$ cat config.mk
export PLATFORM = asap7
export DESIGN_NAME = relu_seq_ctrl_flat
export DESIGN_NICKNAME = d
export VERILOG_FILES = /design/src/rtl/relu_seq_ctrl_if.sv /design/src/rtl/relu_seq_ctrl.sv /design/src/flat_wrapper.sv
export SDC_FILE = /design/constraint.sdc
export NUM_CORES = 1
export LEC_CHECK = 0
export BUFFER_PORTS_ARGS = -buffer_cell BUFx4_ASAP7_75t_R
export CORE_MARGIN = 1.5
export CORE_UTILIZATION = 53
export CORNER = TC
export DETAILED_ROUTE_END_ITERATION = 6
export PLACE_DENSITY = 0.8
export SLEW_MARGIN = 15
export SYNTH_ARGS = -nofsm -noshare
export SYNTH_HDL_FRONTEND = slang
export SYNTH_SLANG_ARGS = --single-unit
$ cat constraint.sdc
# times in ps, capacitances in fF
create_clock -name clk -period 440 [get_ports clk]
set_input_delay 0 -clock clk [delete_from_list [all_inputs] [get_ports clk]]
set_output_delay 0 -clock clk [all_outputs]
set_load 2 [all_outputs]
$ cat src/rtl/relu_seq_ctrl_if.sv
// Purpose : bundles the config, read-port, Relu-unit and write-port signals of relu_seq_ctrl.
// Latency : n/a (wiring only).
// Backpressure: none; the read port, unit and write port are fixed-latency and always accept.
// Ports   : master = environment (config regs, memory, Relu unit); slave = the sequencer.
interface relu_seq_ctrl_if #(
   parameter int DATA_W = 32,
   parameter int ADDR_W = 16,
   parameter int LEN_W  = 16
);
   logic              start_i;
   logic              abort_i;
   logic [LEN_W-1:0]  len_i;
   logic [ADDR_W-1:0] rd_base_i;
   logic [ADDR_W-1:0] wr_base_i;
   logic              busy_o;
   logic              done_o;
   logic              rd_en_o;
   logic [ADDR_W-1:0] rd_addr_o;
   logic [DATA_W-1:0] rd_data_i;
   logic              unit_running_o;
   logic [DATA_W-1:0] unit_in0_o;
   logic [DATA_W-1:0] unit_out0_i;
   logic              wr_en_o;
   logic [ADDR_W-1:0] wr_addr_o;
   logic [DATA_W-1:0] wr_data_o;

   modport master (
      output start_i, abort_i, len_i, rd_base_i, wr_base_i, rd_data_i, unit_out0_i,
      input  busy_o, done_o, rd_en_o, rd_addr_o, unit_running_o, unit_in0_o,
             wr_en_o, wr_addr_o, wr_data_o
   );

   modport slave (
      input  start_i, abort_i, len_i, rd_base_i, wr_base_i, rd_data_i, unit_out0_i,
      output busy_o, done_o, rd_en_o, rd_addr_o, unit_running_o, unit_in0_o,
             wr_en_o, wr_addr_o, wr_data_o
   );
endinterface

$ cat src/rtl/relu_seq_ctrl.sv
// Purpose : streams len words from a read port through a Relu unit into a write port.
// Latency : write for element k lands RD_LAT+UNIT_LAT cycles after its read; done one cycle after last write.
// Backpressure: none; one read issued per cycle in ISSUE, abort_i flushes everything in flight.
// Ports   : clk, rst (sync, active-high); bus = slave side of relu_seq_ctrl_if
//           (config start/abort/len/bases, read strobe/addr/data, unit running/in0/out0, write strobe/addr/data).
module relu_seq_ctrl #(
   parameter int DATA_W   = 32,
   parameter int ADDR_W   = 16,
   parameter int LEN_W    = 16,
   parameter int RD_LAT   = 1,
   parameter int UNIT_LAT = 1
) (
   input  logic           clk,
   input  logic           rst,
   relu_seq_ctrl_if.slave bus
);
   localparam int L = RD_LAT + UNIT_LAT;

   typedef enum logic [1:0] {IDLE, ISSUE, DRAIN, DONE} state_t;

   state_t            state, state_nxt;
   logic [LEN_W-1:0]  len_q;
   logic [LEN_W-1:0]  rd_cnt;
   logic [LEN_W-1:0]  wr_cnt;
   logic [ADDR_W-1:0] rd_base;
   logic [ADDR_W-1:0] wr_base;
   logic [L-1:0]      vpipe;
   logic [L-1:0]      vpipe_nxt;
   logic              rd_en;
   logic              wr_en;
   logic              accept;

   assign rd_en  = (state == ISSUE);
   assign wr_en  = vpipe[L-1];
   assign accept = (state == IDLE) && bus.start_i && !bus.abort_i && (bus.len_i != '0);

   // Bit i set means a read issued i+1 cycles ago is still in flight; the top tap
   // lines up with the unit output for that element.
   assign vpipe_nxt = (vpipe << 1) | L'(rd_en);

   always_comb begin
      state_nxt = state;
      if (bus.abort_i) begin
         state_nxt = IDLE;
      end else begin
         case (state)
            IDLE: begin
               if (bus.start_i) state_nxt = (bus.len_i != '0) ? ISSUE : DONE;
            end
            ISSUE: begin
               if (rd_cnt == len_q - LEN_W'(1)) state_nxt = DRAIN;
            end
            DRAIN: begin
               // Leave as the last in-flight element is written, so done follows it directly.
               if (vpipe_nxt == '0) state_nxt = DONE;
            end
            DONE:    state_nxt = IDLE;
            default: state_nxt = IDLE;
         endcase
      end
   end

   always_ff @(posedge clk) begin
      if (rst) begin
         state   <= IDLE;
         len_q   <= '0;
         rd_base <= '0;
         wr_base <= '0;
         rd_cnt  <= '0;
         wr_cnt  <= '0;
         vpipe   <= '0;
      end else begin
         state <= state_nxt;
         if (bus.abort_i) begin
            // Config is kept on abort; only in-flight work is discarded.
            rd_cnt <= '0;
            wr_cnt <= '0;
            vpipe  <= '0;
         end else begin
            vpipe <= vpipe_nxt;
            if (accept) begin
               len_q   <= bus.len_i;
               rd_base <= bus.rd_base_i;
               wr_base <= bus.wr_base_i;
               rd_cnt  <= '0;
               wr_cnt  <= '0;
            end else begin
               if (rd_en) rd_cnt <= rd_cnt + LEN_W'(1);
               if (wr_en) wr_cnt <= wr_cnt + LEN_W'(1);
            end
         end
      end
   end

   // Addresses wrap modulo 2^ADDR_W.
   assign bus.rd_addr_o      = rd_base + ADDR_W'(rd_cnt);
   assign bus.wr_addr_o      = wr_base + ADDR_W'(wr_cnt);
   assign bus.rd_en_o        = rd_en;
   assign bus.wr_en_o        = wr_en;
   assign bus.busy_o         = (state == ISSUE) || (state == DRAIN);
   assign bus.done_o         = (state == DONE);
   assign bus.unit_running_o = (state == ISSUE) || (state == DRAIN);
   assign bus.unit_in0_o     = bus.rd_data_i;
   assign bus.wr_data_o      = bus.unit_out0_i;
endmodule

$ cat src/flat_wrapper.sv
// flat-port wrapper written by rule: the top's interface ports become plain ports
module relu_seq_ctrl_flat 
#(
   parameter int DATA_W   = 32,
   parameter int ADDR_W   = 16,
   parameter int LEN_W    = 16,
   parameter int RD_LAT   = 1,
   parameter int UNIT_LAT = 1
)
  (clk, rst, bus_start_i, bus_abort_i, bus_len_i, bus_rd_base_i, bus_wr_base_i, bus_rd_data_i, bus_unit_out0_i, bus_busy_o, bus_done_o, bus_rd_en_o, bus_rd_addr_o, bus_unit_running_o, bus_unit_in0_o, bus_wr_en_o, bus_wr_addr_o, bus_wr_data_o);
  relu_seq_ctrl_if #(.DATA_W(DATA_W), .ADDR_W(ADDR_W), .LEN_W(LEN_W)) bus_i ();
  input  logic clk;
  input  logic rst;
  input wire logic [$bits(bus_i.start_i)-1:0] bus_start_i;
  input wire logic [$bits(bus_i.abort_i)-1:0] bus_abort_i;
  input wire logic [$bits(bus_i.len_i)-1:0] bus_len_i;
  input wire logic [$bits(bus_i.rd_base_i)-1:0] bus_rd_base_i;
  input wire logic [$bits(bus_i.wr_base_i)-1:0] bus_wr_base_i;
  input wire logic [$bits(bus_i.rd_data_i)-1:0] bus_rd_data_i;
  input wire logic [$bits(bus_i.unit_out0_i)-1:0] bus_unit_out0_i;
  output wire logic [$bits(bus_i.busy_o)-1:0] bus_busy_o;
  output wire logic [$bits(bus_i.done_o)-1:0] bus_done_o;
  output wire logic [$bits(bus_i.rd_en_o)-1:0] bus_rd_en_o;
  output wire logic [$bits(bus_i.rd_addr_o)-1:0] bus_rd_addr_o;
  output wire logic [$bits(bus_i.unit_running_o)-1:0] bus_unit_running_o;
  output wire logic [$bits(bus_i.unit_in0_o)-1:0] bus_unit_in0_o;
  output wire logic [$bits(bus_i.wr_en_o)-1:0] bus_wr_en_o;
  output wire logic [$bits(bus_i.wr_addr_o)-1:0] bus_wr_addr_o;
  output wire logic [$bits(bus_i.wr_data_o)-1:0] bus_wr_data_o;
  assign bus_i.start_i = bus_start_i;
  assign bus_i.abort_i = bus_abort_i;
  assign bus_i.len_i = bus_len_i;
  assign bus_i.rd_base_i = bus_rd_base_i;
  assign bus_i.wr_base_i = bus_wr_base_i;
  assign bus_i.rd_data_i = bus_rd_data_i;
  assign bus_i.unit_out0_i = bus_unit_out0_i;
  assign bus_busy_o = bus_i.busy_o;
  assign bus_done_o = bus_i.done_o;
  assign bus_rd_en_o = bus_i.rd_en_o;
  assign bus_rd_addr_o = bus_i.rd_addr_o;
  assign bus_unit_running_o = bus_i.unit_running_o;
  assign bus_unit_in0_o = bus_i.unit_in0_o;
  assign bus_wr_en_o = bus_i.wr_en_o;
  assign bus_wr_addr_o = bus_i.wr_addr_o;
  assign bus_wr_data_o = bus_i.wr_data_o;
  relu_seq_ctrl #(.DATA_W(DATA_W), .ADDR_W(ADDR_W), .LEN_W(LEN_W), .RD_LAT(RD_LAT), .UNIT_LAT(UNIT_LAT)) u_core (.clk(clk), .rst(rst), .bus(bus_i));
endmodule
==> results.sh, run 1 <==
export IMPL_leakage_nw=109
export IMPL_violations="setup timing"
export IMPL_rsz0062_at_grt="yes"
export IMPL_path_max_fanout=3
export IMPL_clockBufferDepth=2
export IMPL_areaGrowthSynthToFinish_pct=20.2
export IMPL_yosys_most_used_dff="DFFHQNx1"
export IMPL_syn_inst=718
export IMPL_hp_start="bus_rd_data_i[5]"
export IMPL_reg2reg_slack_ps=10
export IMPL_worstPathRequired_ps=440
export IMPL_final_max_slew_viol_count=0
export IMPL_via_per_inst=7.08
export IMPL_synth_compound_area_share_pct=18.1
export IMPL_relSlewSlack_pct=56.6
export IMPL_worst_slack_ps=-31.4
export IMPL_yosys_area_share_adder_pct=3.26
export IMPL_die_w_um=16.0
export IMPL_die_area_um2=255
export IMPL_fmax_mhz=2120
export IMPL_avgSynthCellArea_um2=0.124
export IMPL_grt_pass1_vias=6219
export IMPL_wirelength_um=1800
export IMPL_layout_common_cells="110 x BUFx2, 93 x BUFx4, 80 x NAND2x1"
export IMPL_p_per_area_mw_per_mm2=5100
export IMPL_grt_max_degree=67
export IMPL_whs_path_depth=0
export IMPL_fin_crit_sh_pct=107
export IMPL_cap_violations=0
export IMPL_layout_min_cycle_time_ps=471
export IMPL_synth_simple_area_share_pct=26.6
export IMPL_dpl_cell_count=799
export IMPL_vias=6822
export IMPL_synth_cell_types=39
export IMPL_fin_area_um2=107
export IMPL_irDropWorstVdd_uv=1800
export IMPL_yosys_register_bits=84
export IMPL_dieHeight_um=16.0
export IMPL_synthArstFlopShare_pct=0
export IMPL_num_rows=47
export IMPL_cp_end_kind="primary output"
export IMPL_layout_commonest_cell="BUFx2"
export IMPL_synth_comb_area_leader="simple AND/OR/NAND/NOR gates"
export IMPL_fin_nets=982
export IMPL_swShare_pct=27.9
export IMPL_p_int_w=0.000394
export IMPL_clkSinkCount=84
export IMPL_diodes=0
export IMPL_status="finished, violations left"
export IMPL_dpl_cell_area_um2=93.7
export IMPL_fill_cells=791
export IMPL_final_cells=963
export IMPL_numCtsBuffers=9
export IMPL_r2r_cells=10
export IMPL_clock_latency_ps=65
export IMPL_synthesis_nets=836
export IMPL_final_hold_violation_count=0
export IMPL_seqPwrFrac_pct=46.6
export IMPL_crit_path_start_kind="register"
export IMPL_clkPwrFrac_pct=27.2
export IMPL_fin_skew_ps=3.98
export IMPL_cp_arrival_ps=471
export IMPL_drt_initial_drc_count=180
export IMPL_hpwl_um=1280
export IMPL_wl_per_cell_um=1.86
export IMPL_drt_first_pass_iters=4
export IMPL_ant_nets=0
export IMPL_netlist_area_um2=89.1
export IMPL_initial_core_util_pct=54.4
export IMPL_seq_area_frac_synth_pct=27.5
export IMPL_track_usage_pct=8.14
export IMPL_whs_ps=0.0411
export IMPL_coreArea_um2=164
export IMPL_grt_pass1_wl_um=2850
export IMPL_cts_root_buf="BUFx4"
export IMPL_reg2reg_from="u_core.wr_cnt[0]"
export IMPL_critical_path_class="reg -> out"
export IMPL_synth_xor_area_share_pct=13.5
export IMPL_drc=0
export IMPL_htreeDepth=3
export IMPL_worst_pin_slew_ps=139
export IMPL_grt_overflow_total=0
export IMPL_p_sw_w=0.000152
export IMPL_hp_class="in -> out"
export IMPL_p_total_w=0.000546
export IMPL_drive_above_1_share_pct=60.1
export IMPL_cts_tree="built"
export IMPL_setup_viol=1
export IMPL_comb_power_share_pct=26.3
export IMPL_yosys_warnings=1
export IMPL_hold_path_end="bus_unit_in0_o[5]"
export IMPL_clkTransAtPathRegs_ps=25
export IMPL_port_buffers=88
export IMPL_r2r_end="u_core.wr_cnt[14]"
export IMPL_gp_congestion=0.545
export IMPL_ios=217
## layout make-up
cell class | count | area [µm²] | share of cell area, %
Tap cell | 94 | 2.74 | 2.56
Sequential cell | 84 | 24.6 | 22.9
Clock inverter | 5 | 0.394 | 0.368
Multi-Input combinational cell | 489 | 54.8 | 51.1
Inverter | 27 | 1.24 | 1.16
Timing Repair Buffer | 253 | 22.0 | 20.5
Clock buffer | 11 | 1.43 | 1.33
## power groups by stage
stage / Sequential (W) / Clock [W] / Combinational (W)
final: 0.000254 / 0.000148 / 0.000144
after global routing: 0.000255 / 0.000156 / 0.000150
after CTS: 0.000254 / 0.000150 / 0.000140
after detailed placement: 0.000264 / 0 / 0.000123
after global placement: 0.000264 / 0 / 0.000122
after floorplan: 0.000256 / 0 / 0.000114
## stage by stage
step                      worst slack (ps)  util, %  setup TNS [ps]
after global routing                 -43.3     65.4           -51.8
final                                -31.4     65.4           -31.4
after global placement                25.3     57.2               0
after detailed placement              21.1     57.2               0
after CTS                            -31.5     63.8           -31.5
after floorplan                       31.6        -               0
## Yosys cell counts, types with 3 or more instances
| cell type | count | area share, % |
|---|---|---|
| AND3x1 | 49 | 4.8 |
| MAJx2 | 19 | 2.8 |
| BUFx2 | 115 | 9.4 |
| DFFHQNx1 | 84 | 27 |
| AO221x1 | 5 | 0.82 |
| OA21x2 | 16 | 1.8 |
| AND2x2 | 33 | 3.2 |
| OA211x2 | 60 | 7.9 |
| XNOR2x2 | 39 | 7.0 |
| OAI21x1 | 10 | 1.3 |
| AOI211x1 | 4 | 0.79 |
| AOI21x1 | 12 | 1.6 |
| NOR2x1 | 9 | 0.88 |
| AND4x1 | 4 | 0.46 |
| OR2x2 | 28 | 2.7 |
| AO21x1 | 8 | 0.79 |
| NAND2x1 | 80 | 7.9 |
| XOR2x2 | 36 | 6.5 |
| OA22x2 | 6 | 0.98 |
| AND5x1 | 3 | 0.39 |
| OR4x1 | 8 | 0.92 |
| OR5x1 | 10 | 1.3 |
| INVx1 | 26 | 1.3 |
| OR3x1 | 35 | 3.4 |
## registers in the layout (all words and copies together) (netlist names)
name and count:
u_core.rd_cnt 16, u_core.wr_base 16, u_core.wr_cnt 16, u_core.state 2, u_core.vpipe 2, u_core.len_q 16
u_core.rd_base 16
## metal layers
layer	global-route usage, %	share of wire [%]	wire length, µm	up-vias
M7	0	0	0	-
M5	2.73	4.3	78	30
M4	2.24	8.7	156	151
M1	-	-	-	2696
M6	0.607	0.45	8	0
M2	17.4	37	656	3604
M3	16.7	50	895	341
## repair_timing
action,CTS,global route
setup buffers,14,26
pin swaps,17,17
setup endpoints to repair,7,9
gates resized for setup,9,6
hold buffers,105,4
hold endpoints to repair,55,4
## worst max path at each step
stage,endpoint,startpoint,depth (start not counted),slack (ps)
6_report,bus_wr_addr_o[14],u_core.wr_cnt[0],12,-31
5_1_grt,bus_wr_addr_o[14],u_core.wr_cnt[0],12,-43
4_1_cts,bus_wr_addr_o[14],u_core.wr_cnt[0],12,-32
3_5_place_dp,bus_wr_addr_o[14],u_core.wr_cnt[1],11,21
3_3_place_gp,bus_wr_addr_o[14],u_core.wr_cnt[1],11,25
2_1_floorplan,u_core.rd_cnt[15],u_core.state[1],9,32
## kinds of logic (layout without fill, tap and decap cells)
logic type | after synthesis | after routing
DFF | 84 | 84
xor gates and xnor gates | 75 | 75
adders and majority gates | 21 | 21
buffers and inverters | 145 | 296
AOI/OAI and AO/OA | 131 | 131
and+or+nand+nor | 262 | 262
## worst max-delay path: stages (launching register included)
cell and delay, ps:
DFFHQNx1 56, OR2x2 30, INVx2 11, FAx1 23, MAJx2 37, OA221x2 36, OR5x1 46, AND5x1 27
AO211x2 26, OA211x2 37, OR3x1 31, XNOR2x2 31, BUFx6f 16
Power figures use the tool's default switching activity.
==> run 2: changes to the inputs <==
ABC_AREA = 1   (was unset)
CORE_UTILIZATION = 45   (was 53)
CTS_CLUSTER_SIZE = 16   (was unset)
PLACE_DENSITY = 0.69   (was 0.8)
==> run 2 against run 1 <==
Effect of this change: the flow now finishes without violations; non-clock buffer count decreased by 39; sequential share of layout area is 1.1 points lower; via count up 0.13%; cell count is 11% higher; global-route usage is 0.82 points lower; worst setup slack improved by 58 ps; sequential cell count stayed put; clock power rose by 4%; core utilization down 12 points; worst hold slack barely moved; clock skew rose by 0.50 ps; sequential power shrank 4%; critical path type unchanged; largest cell class unchanged; highest routed layer unchanged.
==> results.sh, run 2 <==
export IMPL_irDropWorstVdd_uv=2200
export IMPL_vias=6831
export IMPL_worst_slack_ps=27.0
export IMPL_drt_first_pass_iters=4
export IMPL_synth_cell_types=35
export IMPL_clkSinkCount=84
export IMPL_layout_min_cycle_time_ps=413
export IMPL_seqPwrFrac_pct=45.5
export IMPL_synthesis_nets=956
export IMPL_p_int_w=0.000380
export IMPL_setup_tns_final_ps=0
export IMPL_clkTransAtPathRegs_ps=28
export IMPL_die_area_um2=311
export IMPL_leakage_nw=108
export IMPL_yosysTopAreaCell="DFFHQNx1"
export IMPL_swShare_pct=29.0
export IMPL_p_per_area_mw_per_mm2=4760
export IMPL_dieHeight_um=17.6
export IMPL_synth_top_area_share_pct=25.4
export IMPL_fin_nets=1079
export IMPL_dpl_cell_count=938
export IMPL_avgSynthCellArea_um2=0.115
export IMPL_p_sw_w=0.000155
export IMPL_clock_latency_ps=66
export IMPL_final_cells=1072
export IMPL_comb_power_share_pct=25.8
export IMPL_cap_violations=0
export IMPL_areaGrowthSynthToFinish_pct=16.3
export IMPL_clockBufferDepth=2
export IMPL_gp_congestion=0.535
export IMPL_numCtsBuffers=9
export IMPL_clkPwrFrac_pct=28.7
export IMPL_postLayoutCoreUtil_pct=53.7
export IMPL_yosysMostFrequentCell="NOR2x1"
export IMPL_seq_area_frac_synth_pct=25.4
export IMPL_num_rows=53
export IMPL_slowest_stage="DFFHQNx2"
export IMPL_synthArstFlopShare_pct=0
export IMPL_hp_class="in -> out"
export IMPL_yosys_most_used_dff="DFFHQNx1"
export IMPL_ant_nets=0
export IMPL_cts_root_buf="BUFx4"
export IMPL_diodes=0
export IMPL_die_w_um=17.6
export IMPL_drc=0
export IMPL_multi_input_area_um2=60.6
export IMPL_htreeDepth=3
export IMPL_layout_common_cells="119 x BUFx2, 116 x NOR2x1, 97 x BUFx4"
export IMPL_worstPathRequired_ps=440
export IMPL_drt_initial_drc_count=127
export IMPL_yosys_register_bits=84
export IMPL_ios=217
export IMPL_port_buffers=88
export IMPL_dp_slack_ps=89.4
export IMPL_final_hold_violation_count=0
export IMPL_grt_pass1_vias=6577
export IMPL_synth_area_leaders="DFFHQNx1 25%, NOR2x1 11%, XOR2x2 10%"
export IMPL_final_max_slew_viol_count=0
export IMPL_fmax_mhz=2420
export IMPL_synth_common_cells="116 x NOR2x1, 93 x BUFx2, 84 x DFFHQNx1"
export IMPL_critical_path_class="reg -> out"
export IMPL_grt_overflow_total=0
export IMPL_fin_skew_ps=4.48
export IMPL_fill_cells=1169
export IMPL_drive_above_1_share_pct=45.1
export IMPL_crit_path_max_incr_delay_ps=76
export IMPL_cts_tree="built"
export IMPL_register_area_um2=24.5
export IMPL_coreArea_um2=209
export IMPL_rsz0062_at_grt="no"
export IMPL_yosys_warnings=1
export IMPL_path_max_fanout=5
export IMPL_cts_setup_buffers=0
export IMPL_worst_pin_slew_ps=102
export IMPL_layout_commonest_cell="BUFx2"
export IMPL_reg2reg_slack_ps=91
export IMPL_syn_inst=838
export IMPL_wirelength_um=1840
export IMPL_grt_max_degree=39
export IMPL_netlist_area_um2=96.6
export IMPL_status="finished, final reports clean"
export IMPL_crit_path_start_kind="register"
export IMPL_setup_viol=0
export IMPL_via_per_inst=6.37
export IMPL_wl_per_cell_um=1.71
export IMPL_whs_ps=0.0402
export IMPL_cpMostUsedCell="NOR2x1"
export IMPL_cp_end_kind="primary output"
export IMPL_track_usage_pct=7.33
export IMPL_hpwl_um=1380
export IMPL_path_cells="NOR2x1 > FAx1 > INVx1 > AOI211x1 > NOR2x1 > AOI221x1 > NOR2x1 > AND2x2 > AO21x1 > XOR2x2 > BUFx4"
export IMPL_initial_core_util_pct=46.1
export IMPL_fin_crit_sh_pct=93.9
export IMPL_relSlewSlack_pct=68.2
export IMPL_grt_pass1_wl_um=2980
export IMPL_cp_arrival_ps=413
==> run 2: power by group through the flow <==
stage / combinational, W / clock [W] / sequential, W
finish: 0.000138 / 0.000154 / 0.000243
global route: 0.000145 / 0.000164 / 0.000244
CTS: 0.000138 / 0.000157 / 0.000243
detailed placement: 0.000120 / 0 / 0.000253
global placement: 0.000120 / 0 / 0.000253
floorplan: 0.000108 / 0 / 0.000251
==> run 2: cell families (layout without fill, tap and decap cells) <==
logic type	count (synthesis)	after routing	share of synthesized area, %
xor+xnor	75	75	12.5
flops	84	84	25.4
compound gates	167	167	18.3
buf+inv	188	316	11.9
simple gates	321	321	31.4
fa+ha+maj	3	3	0.559
==> run 2: critical path, delay by kind of cell (launching register included) <==
| kind | cells | cell delay [ps] |
|---|---|---|
| AO/OA/AOI/OAI | 3 | 74 |
| XOR/XNOR | 1 | 32 |
| adder cells (fa/ha/maj) | 1 | 34 |
| buffers and inverters | 2 | 41 |
| flip-flops | 1 | 76 |
| AND/OR/NAND/NOR | 4 | 88 |
==> run 2: per-stage QoR <==
| stage | instance area, µm² | power, W |
|---|---|---|
| after floorplan | 96.6 | 0.000359 |
| after global placement | 102 | 0.000373 |
| after detailed placement | 102 | 0.000373 |
| after CTS | 112 | 0.000539 |
| after global routing | 112 | 0.000552 |
| final | 112 | 0.000535 |
==> run 2: final cells by class <==
cell class,instances,area share (%)
repair buffers,214,16.4
inverters,86,3.44
clock inverters,4,0.311
multi-input cells,566,53.9
clock buffers,12,1.38
well taps,106,2.75
flip-flops and latches,84,21.8
==> run 2: worst paths after layout <==
path | startpoint | to | depth (start not counted)
setup reg to reg | u_core.state[1] | u_core.rd_cnt[10] | 11
hold / removal | bus_rd_data_i[10] | bus_unit_in0_o[10] | 0
hold reg to reg | u_core.vpipe[0] | u_core.vpipe[1] | 1
setup / recovery | u_core.wr_cnt[0] | bus_wr_addr_o[14] | 11
==> run 2: what timing repair did <==
item,CTS,global route
gates resized for setup,0,1
endpoints found under the hold margin,53,0
hold buffers,118,0
setup endpoints to repair,0,1
==> run 2: layer usage <==
metal	up-vias	track usage [%]	wire, µm
M4	133	2.60	146
M7	-	0	0
M6	0	0.305	5
M1	2851	-	-
M3	263	15.1	887
M5	36	1.82	70
M2	3548	15.8	727
==> run 3: changes to the inputs <==
ABC_AREA = unset   (was 1)
CORE_ASPECT_RATIO = 1.1   (was unset)
CORE_UTILIZATION = 53   (was 45)
PLACE_DENSITY = 0.8   (was 0.69)
==> run 3 against run 2 <==
Effect of this change: the flow now finishes with violations (setup timing); worst setup slack worse by 56 ps; design area is 5.4% lower; combinational power is 4% higher; register-to-register slack worse by 76 ps; critical path depth is 1 higher; core utilization is 12 points higher; global-route usage is 1.3 points higher; clock power is 7% lower; cell count is 11% lower; total power is 1.1% higher; largest cell class unchanged.
==> results.sh, run 3 (synthesis gave the netlist of run 1 again) <==
export IMPL_ios=217
export IMPL_clock_latency_ps=64
export IMPL_critical_path_class="reg -> out"
export IMPL_drive_above_1_share_pct=59.3
export IMPL_rsz0062_at_grt="yes"
export IMPL_final_max_slew_viol_count=0
export IMPL_fin_area_um2=106
export IMPL_register_area_um2=24.5
export IMPL_clkSinkCount=84
export IMPL_fin_nets=973
export IMPL_cts_tree="built"
export IMPL_crit_path_start_kind="register"
export IMPL_clockBufferDepth=2
export IMPL_fin_skew_ps=4.34
export IMPL_ant_nets=0
export IMPL_fmax_mhz=2130
export IMPL_grt_pass1_wl_um=2930
export IMPL_p_total_w=0.000541
export IMPL_leakage_nw=107
export IMPL_irDropWorstVdd_uv=1750
export IMPL_htreeDepth=3
export IMPL_areaGrowthSynthToFinish_pct=19.3
export IMPL_wirelength_um=1890
export IMPL_clkTransAtPathRegs_ps=24
export IMPL_initial_core_util_pct=54.7
export IMPL_diodes=0
export IMPL_whs_path_depth=0
export IMPL_hpwl_um=1350
export IMPL_setup_tns_final_ps=-29.3
export IMPL_layout_min_cycle_time_ps=469
export IMPL_multi_input_area_um2=54.7
export IMPL_dp_slack_ps=22.1
export IMPL_die_area_um2=255
export IMPL_drt_first_pass_iters=3
export IMPL_cap_violations=0
export IMPL_worst_pin_slew_ps=152
export IMPL_r2r_cells=9
export IMPL_setup_viol=1
export IMPL_fill_cells=812
export IMPL_worst_slack_ps=-29.3
export IMPL_final_hold_violation_count=0
export IMPL_fin_crit_sh_pct=107
export IMPL_num_rows=49
export IMPL_port_buffers=88
export IMPL_relSlewSlack_pct=52.4
export IMPL_gp_congestion=0.542
export IMPL_wl_per_cell_um=1.97
export IMPL_layout_commonest_cell="BUFx2"
export IMPL_drt_initial_drc_count=163
export IMPL_drc=0
export IMPL_hp_class="in -> out"
export IMPL_status="finished, violations left"
export IMPL_p_per_area_mw_per_mm2=5090
export IMPL_numCtsBuffers=9
export IMPL_cts_root_buf="BUFx4"
export IMPL_track_usage_pct=8.60
export IMPL_via_per_inst=7.13
export IMPL_vias=6827
export IMPL_cp_end_kind="primary output"
export IMPL_path_max_fanout=3
export IMPL_coreArea_um2=163
export IMPL_grt_max_degree=63
export IMPL_grt_pass1_vias=6351
export IMPL_grt_overflow_total=0
export IMPL_dieHeight_um=16.6
export IMPL_cp_arrival_ps=469
export IMPL_violations="setup timing"
export IMPL_worstPathRequired_ps=440
export IMPL_layout_common_cells="107 x BUFx2, 92 x BUFx4, 81 x DFFHQNx1"
export IMPL_dpl_cell_area_um2=93.8
export IMPL_die_w_um=15.4
run 3: cell count changes in the layout (fill, tap and decap cells not counted), moves of 27 or more:
cell	before	now
AO21x1	45	8
BUFx3	6	50
INVx1	82	24
NOR2x1	116	9
OA211x2	0	60
OA21x2	60	16
OR2x2	1	28
OR3x1	3	35
run 3: routing by layer:
metal	wire length (µm)	share of wire (%)	vias to the layer above	GRT usage, %
M7	0	0	-	0
M6	10	0.53	0	0.733
M5	89	4.7	26	2.78
M4	184	9.8	170	2.47
M3	957	51	345	18.1
M2	644	34	3609	17.8
M1	-	-	2677	-
run 3: metrics by stage:
stage	util, %	cells	hold WS, ps
2_1_floorplan	-	718	7.60
3_3_place_gp	57.6	803	0.0412
3_5_place_dp	57.6	803	0.0412
4_1_cts	64.3	938	0.0412
5_1_grt	65.3	957	0.0446
6_report	65.3	957	0.0402
run 3: layout make-up:
type / count / area share [%]
clock buffers: 15 / 1.60
inverters: 27 / 1.15
multi-input cells: 489 / 51.5
flip-flops and latches: 84 / 23.1
well taps: 98 / 2.69
repair buffers: 244 / 20.0
run 3: path summary, 6_finish.rpt:
kind                                         from                 to  slack [ps]
worst min-delay path             bus_rd_data_i[9]  bus_unit_in0_o[9]        0.04
worst max-delay path            u_core.wr_base[0]  bus_wr_addr_o[14]         -29
worst max register to register   u_core.wr_cnt[1]  u_core.wr_cnt[14]          15
worst min register to register  u_core.wr_cnt[15]  u_core.wr_cnt[15]          75
run 3: worst max-delay path: stages (launching register included):
cell and delay (ps):
DFFHQNx1 55, OR2x2 30, INVx2 10, FAx1 22, MAJx2 36, OA221x2 36
OR5x1 45, AND5x1 28, AO211x2 26, OA211x2 38, OR3x1 30, XNOR2x2 32
BUFx6f 17
run 3: repair_timing:
action / CTS / global route
pin swaps: 21 / 19
setup buffers: 15 / 21
hold buffers: 105 / 0
endpoints found under the setup margin: 7 / 8
resized for setup: 11 / 2
hold endpoints to repair: 55 / 0
run 3: where the power goes:
part | internal (W) | leakage [nW] | switching [W]
clock network | 0.0000685 | 2.10 | 0.0000750
registers | 0.000238 | 18.8 | 0.0000165
logic | 0.0000882 | 86.3 | 0.0000546
